$ cat config.mk
export PLATFORM = asap7
export DESIGN_NAME = aes_round_ctrl
export DESIGN_NICKNAME = d
export VERILOG_FILES = /design/src/rtl/aes_round_ctrl.sv
export SDC_FILE = /design/constraint.sdc
export NUM_CORES = 1
export LEC_CHECK = 0
export ABC_AREA = 1
export BUFFER_PORTS_ARGS = -buffer_cell BUFx2_ASAP7_75t_R
export CAP_MARGIN = 20
export CORE_UTILIZATION = 45
export CORNER = WC
export CTS_BUF_LIST = BUFx8_ASAP7_75t_R
export DETAILED_ROUTE_END_ITERATION = 6
export MAX_ROUTING_LAYER = M5
export PLACE_DENSITY = 0.85
export SETUP_SLACK_MARGIN = 30.0
export SYNTH_ARGS = -nofsm -noshare
export SYNTH_HDL_FRONTEND = slang
export SYNTH_SLANG_ARGS = --single-unit
$ cat constraint.sdc
# times in ps, capacitances in fF
create_clock -name clk -period 8170 [get_ports clk]
set_input_delay 1225.5 -clock clk [delete_from_list [all_inputs] [get_ports clk]]
set_output_delay 1225.5 -clock clk [all_outputs]
set_load 5 [all_outputs]
$ cat src/rtl/aes_round_ctrl.sv
// AES-128 round sequencer: accepts a key/plaintext pair, steps the shared core
// state bus through AddRoundKey, nine middle rounds and the final round, then holds the ciphertext.
package aes_pkg;
  typedef enum logic [1:0] {
    S_IDLE,
    S_INIT_ADD_KEY,
    S_PROCESS_ROUNDS,
    S_FINAL_ROUND
  } aes_core_state_t;
endpackage

module aes_round_ctrl
  import aes_pkg::*;
#(
  parameter int NR = 10
) (
  input  logic            clk,
  input  logic            rst,
  input  logic            clear_i,
  input  logic            in_valid_i,
  output logic            in_ready_o,
  input  logic [127:0]    in_pt_i,
  input  logic [127:0]    in_key_i,
  output aes_core_state_t core_state_o,
  output logic [127:0]    core_key_o,
  output logic [127:0]    core_pt_o,
  output logic [3:0]      round_o,
  input  logic [127:0]    ct_i,
  output logic            out_valid_o,
  input  logic            out_ready_i,
  output logic [127:0]    out_ct_o,
  output logic            busy_o
);

  typedef enum logic [2:0] {
    ST_IDLE,
    ST_LOAD,
    ST_INIT,
    ST_ROUNDS,
    ST_FINAL,
    ST_DONE,
    ST_HOLD
  } state_t;

  state_t       state_reg, state_next;
  logic [3:0]   round_reg, round_next;
  logic [127:0] key_reg, pt_reg, ct_reg;
  logic         accept;

  // HOLD only offers a slot while the consumer is draining the current result.
  assign in_ready_o = !rst && ((state_reg == ST_IDLE) ||
                               (state_reg == ST_HOLD && out_ready_i));
  assign accept     = in_valid_i && in_ready_o && !clear_i;

  always_comb begin
    state_next = state_reg;
    round_next = 4'd0;
    if (clear_i) begin
      state_next = ST_IDLE;
    end else begin
      unique case (state_reg)
        ST_IDLE:  if (accept) state_next = ST_LOAD;
        ST_LOAD:  state_next = ST_INIT;
        ST_INIT: begin
          state_next = ST_ROUNDS;
          round_next = 4'd1;
        end
        ST_ROUNDS: begin
          round_next = round_reg + 4'd1;
          if (round_reg == 4'(NR - 1)) state_next = ST_FINAL;
        end
        ST_FINAL: state_next = ST_DONE;
        ST_DONE:  state_next = ST_HOLD;
        ST_HOLD: begin
          if (out_ready_i) state_next = accept ? ST_LOAD : ST_IDLE;
        end
        default:  state_next = ST_IDLE;
      endcase
    end
  end

  always_ff @(posedge clk or posedge rst) begin
    if (rst) begin
      state_reg <= ST_IDLE;
      round_reg <= 4'd0;
      key_reg   <= '0;
      pt_reg    <= '0;
      ct_reg    <= '0;
    end else begin
      state_reg <= state_next;
      round_reg <= round_next;
      if (accept) begin
        key_reg <= in_key_i;
        pt_reg  <= in_pt_i;
      end
      // Datapath result settles on the FINAL edge, so it is sampled leaving DONE.
      if (!clear_i && state_reg == ST_DONE) ct_reg <= ct_i;
    end
  end

  always_comb begin
    core_state_o = S_IDLE;
    unique case (state_reg)
      ST_INIT:   core_state_o = S_INIT_ADD_KEY;
      ST_ROUNDS: core_state_o = S_PROCESS_ROUNDS;
      ST_FINAL:  core_state_o = S_FINAL_ROUND;
      default:   core_state_o = S_IDLE;
    endcase
  end

  assign core_key_o  = key_reg;
  assign core_pt_o   = pt_reg;
  assign round_o     = round_reg;
  assign out_valid_o = (state_reg == ST_HOLD);
  assign out_ct_o    = ct_reg;
  assign busy_o      = (state_reg != ST_IDLE);

endmodule

# Word-level counts from Yosys, hierarchy flattened
# Cells that the tools add are included.
# Widths: inputs -> output; s select.
classes:
  addsub: 1
  n_mul: 0
  div: 0
  magnitude_cmp: 0
  eq_ne: 10
  shifts: 0
  n_mux: 9
  bitwise: 0
  reduce_logical: 11
op_table:
  columns: ["op", "count"]
  rows:
  - ["$pmux 3 s7", 1]
  - ["$mux 3", 4]
  - ["$eq 3x3->1 const B", 3]
  - ["$pmux 4 s2", 1]
  - ["$eq 3x2->1 const B", 2]
  - ["$ne 3x3->1 const B", 2]
  - ["$pmux 2 s3", 1]
  - ["$logic_and 1x1->1", 5]
  - ["$add 4x1->4 const B", 1]
  - ["$eq 4x4->1 const B", 1]
  - ["$mux 4", 1]
  - ["$eq 3x1->1 const B", 1]
  - ["$logic_not 3->1", 1]
  - ["$ne 3x2->1 const B", 1]
  - ["$reduce_and 3->1", 1]
  - ["$reduce_bool 3->1", 1]
  - ["$logic_not 1->1", 2]
  - ["$logic_or 1x1->1", 1]
  - ["$mux 1", 1]
totals:
  regBits: 391
  latchBits: 0
  ramBits: 0
  mem_bits_ro: 0
  input_bits: 389
  out_inout_bits: 393
  wordCells: 36
  n_memories: 0

# Logic depth before layout (Yosys ltp)
depth:
  word_depth: 10
  ltp_mapped: 9
  ltp_nobuf: 8

# Worst setup path after synthesis
# Ideal clock, no wire load.
synth_timing:
  path_type: "input port to flip-flop"
  start: "in rst"
  end: "reg state_reg[2]"
  setup_time_ps: 37.7
  arrival_time_ps: 3508.5
  t_required_ps: 8132.3
  path_slack_ps: 4623.8
  cell_stages: 4
  path_buffers: 0
  path_cell_list: "INVx1 > AO31x2 > AOI211x1 > NOR2x1"
synth_via:
  elab_chain_cells: 6
synth_rtl:
  columns: ["element", "line_no", "source"]
  rows:
  - ["start, declared", "18", "input logic rst,"]
  - ["$logic_not 1->1 (no source line)", null, null]
  - ["$logic_and 1x1->1", "51", "assign in_ready_o = !rst && ((state_reg == ST_IDLE) ||"]
  - ["$logic_and 1x1->1 (2 in series)", "53", "assign accept = in_valid_i && in_ready_o && !clear_i;"]
  - ["$ne 3x3->1 (no source line)", null, null]
  - ["$reduce_and 3->1 (no source line)", null, null]
  - ["end signal, assigned", "90", "state_reg <= state_next;"]
  - ["end, declared", "45", "state_t state_reg, state_next;"]
# No other way between the ends.
# A chain may end at the register's enable or synchronous reset.

# Worst setup path after layout
layout_timing:
  start: "in out_ready_i"
  end: "out in_ready_o"
layout_via:
  elab_chain_cells: 3
layout_rtl:
  columns: ["element", "line_no", "source"]
  rows:
  - ["start, declared", "30", "input logic out_ready_i,"]
  - ["$logic_and 1x1->1", "52", "(state_reg == ST_HOLD && out_ready_i));"]
  - ["$logic_or 1x1->1", "51", null]
  - ["$logic_and 1x1->1", "51", null]
  - ["end, declared", "21", "output logic in_ready_o,"]
# No other way between the ends.

==> summary.md <==
| Metric | Value |
|---|---|
| Async set-or-reset flop fraction in the synthesized netlist | 1.00 |
| M4 GRT Util | 0.0554 |
| Commonest non-fill, non-tap cell in the layout | BUFx2 |
| Largest net degree at the start of global routing | approximately 120 |
| Initial DRC Count | slightly below 400 |
| M3 Use GR | 0.204 |
| M2 track demand over resource | 0.227 |
| Max clock buf depth | 3 |
| Post-CTS Setup Bufs | 0 |
| PostCTS Resize Cnt | 0 |
| Status | finished, final reports clean |
| Placed standard-cell area | 339 sq um |
| TritonCTS buffer count | between 40 and 50 |
| HP Class | register to register |
| Vias in the first global route | approximately 18000 |
| Clock Sinks | 391 |
| Post-synthesis sequential area ratio | 0.550 |
| Crit path required time | a little under 7000 ps |
| Final WL | between 6000 and 7000 um |
| Latest clock arrival within the worst-skew pair | roughly 120 ps |
| Fin area | about 350 sq um |
| Core outline area | between 500 and 600 sq um |
| Synthesis-stage register bit count | 391 |
| Setup crit end kind | output pin |
| Area leader, netlist | DFFASRHQNx1 |
| Library cells used by synthesis | 24 |
| CTS root buffer | BUFx8 |
| Cts hold-fix bufs | 0 |
| GR peak layer | M2 |
| PortBufs | approximately 780 |
| Row cnt | 90 |
| CTS clk-pin slew, worst paths | 23 ps |
| Worst slack at placement | 5590 ps |
| Tmin final | 2580 ps |
| Yosys top cell area share | 0.550 |
| Largest fanout on the critical path | 2 |
| Avg WL per Cell | 2.16 um |
| Synth warn | 1 |
| Finished Layout Cells | 3051 |
| ANT cells | 0 |
| Placed cell count | between 2000 and 3000 |
| Leak | 3200 nW |
| FMAX | between 0.3 and 0.4 GHz |
| Synth Instances | 1688 |
| Global Route Usage Sum | 0.144 |
| Power Dens Cells | ~720 mW/mm^2 |
| CP arrival | 1354 ps |
| Most frequent cells in the layout | BUFx2, INVx1, DFFASRHQNx1, TIEHIx1, OAI21x1 |
| Vias per cell | ~6.2 |
| Final setup fails | 0 |
| Worst Setup Start Kind | input port |
| Max_cap viols | 0 |
| First-pass GRT wire length | 9850 um |
| Die extent in x | 26.5 um |
| Fin. Hold Viols | 0 |
| Grt ovf | 0 |
| Num ports | approximately 800 |
| Antenna Nets Post-Route | 0 |
| Pre-Repair DR Iteration Count | 4 |
| Slew @ Worst Pin | 290 ps |
| Skew final | approximately 7.9 ps |
| Remaining DRCs | 0 |
| Die H | approximately 26 um |
| Starting density of the core | 0.454 |
| Placer Congestion | around 0.65 |
| Top_reg_cell synth | DFFASRHQNx1 |
| Syn_area_per_cell | about 0.16 sq um |
| Final worst-path cycle share | 0.316 |
| Share of cells above drive strength 1 | 0.421 |
| Worst slew margin | 0.0937 |
| Vias | 19027 |
| Mapped Area | 269 sq um |
| DP HPWL | between 5000 and 6000 um |
| H-tree lvl count | 2 |
| Kind of critical path | input port to output pin |
| Final #Nets | ~3200 |
| Setup TNS | 0 ps |
| CTS tree | built |
| VDD IR-drop max | 0.195 mV |
| Layout area overhead | 29.9% |
| Die area | ~700 sq um |
| Unrepaired setup endpoints after global routing | false |
| Synth top area cells | DFFASRHQNx1, NAND2x2, OAI21x1 |
| Fin worst setup slack | 5591 ps |
| Max Slew Vio Count | 0 |
[power by group]
group / total [W] / leakage [nW] / internal, W / switching, W
combinational: 0.000125 / 2090 / 0.0000460 / 0.0000773
clock: 0.0000345 / 202 / 0.0000192 / 0.0000152
sequential: 0.0000928 / 913 / 0.0000775 / 0.0000144
[path summary, 6_finish.rpt]
check | to | slack [ps] | cells past startpoint | start
max in group asynchronous | core_pt_o[21]$_DFFE_PP0P_ | 6627 | 4 | rst
max reg2reg | core_pt_o[16]$_DFFE_PP0P_ | 6701 | 11 | state_reg[1]$_DFFE_PP0P_
max | in_ready_o | 5591 | 4 | out_ready_i
min reg2reg | core_pt_o[72]$_DFFE_PP0P_ | 81 | 1 | core_pt_o[72]$_DFFE_PP0P_
min | core_pt_o[72]$_DFFE_PP0P_ | 81 | 1 | core_pt_o[72]$_DFFE_PP0P_
min in group asynchronous | core_key_o[79]$_DFFE_PP0P_ | 1152 | 2 | rst
[metal layers]
metal,share of wire,wire (um),vias up
M4,0.16,1020,636
M6,0,0,0
M1,-,-,6926
M7,0,0,-
M5,0.11,742,0
M2,0.29,1910,9833
M3,0.44,2910,1632
[cell usage after synthesis, types with 5 or more instances]
cell         number
NAND2x2         210
BUFx4f           10
NAND2x1          55
OAI21x1         258
BUFx12f          24
DFFASRHQNx1     391
AO21x1          129
AND2x2          131
NOR2x1           10
BUFx2            13
INVx1           396
AOI21x1           5
BUFx3            38
[critical path, stage by stage]
cell and delay (ps):
BUFx2 28, NAND3x1 32, AOI21x1 21, BUFx2 46
[cell type report]
| type | instances | area [sq um] |
|---|---|---|
| clock buffers | 58 | 10.1 |
| clock inverters | 23 | 1.09 |
| fillers | 2648 | 243 |
| inverters | 397 | 17.5 |
| multi-input cells | 811 | 91.6 |
| flip-flops and latches | 391 | 148 |
| well taps | 180 | 5.25 |
| tie cells | 391 | 17.1 |
| repair buffers | 800 | 59.1 |
[per-stage QoR]
stage	util	hold WS (ps)	power, W
floorplan	-	78.9	0.000184
global placement	0.571	80.9	0.000218
detailed placement	0.571	81.8	0.000219
CTS	0.590	82.2	0.000254
global route	0.590	83.8	0.000260
finish	0.590	81.1	0.000253
[kinds of logic (layout without fill, tap and decap cells)]
| kind of cell | Yosys count | count (layout) | share of synthesized area |
|---|---|---|---|
| buffers and inverters | 485 | 1278 | 0.110 |
| and+or+nand+nor | 414 | 414 | 0.181 |
| xor gates and xnor gates | 1 | 1 | 0.000595 |
| AOI/OAI and AO/OA | 396 | 396 | 0.158 |
| DFF | 391 | 391 | 0.550 |
| other | 1 | 391 | 0.000162 |
(Power assumes the default switching activity.)
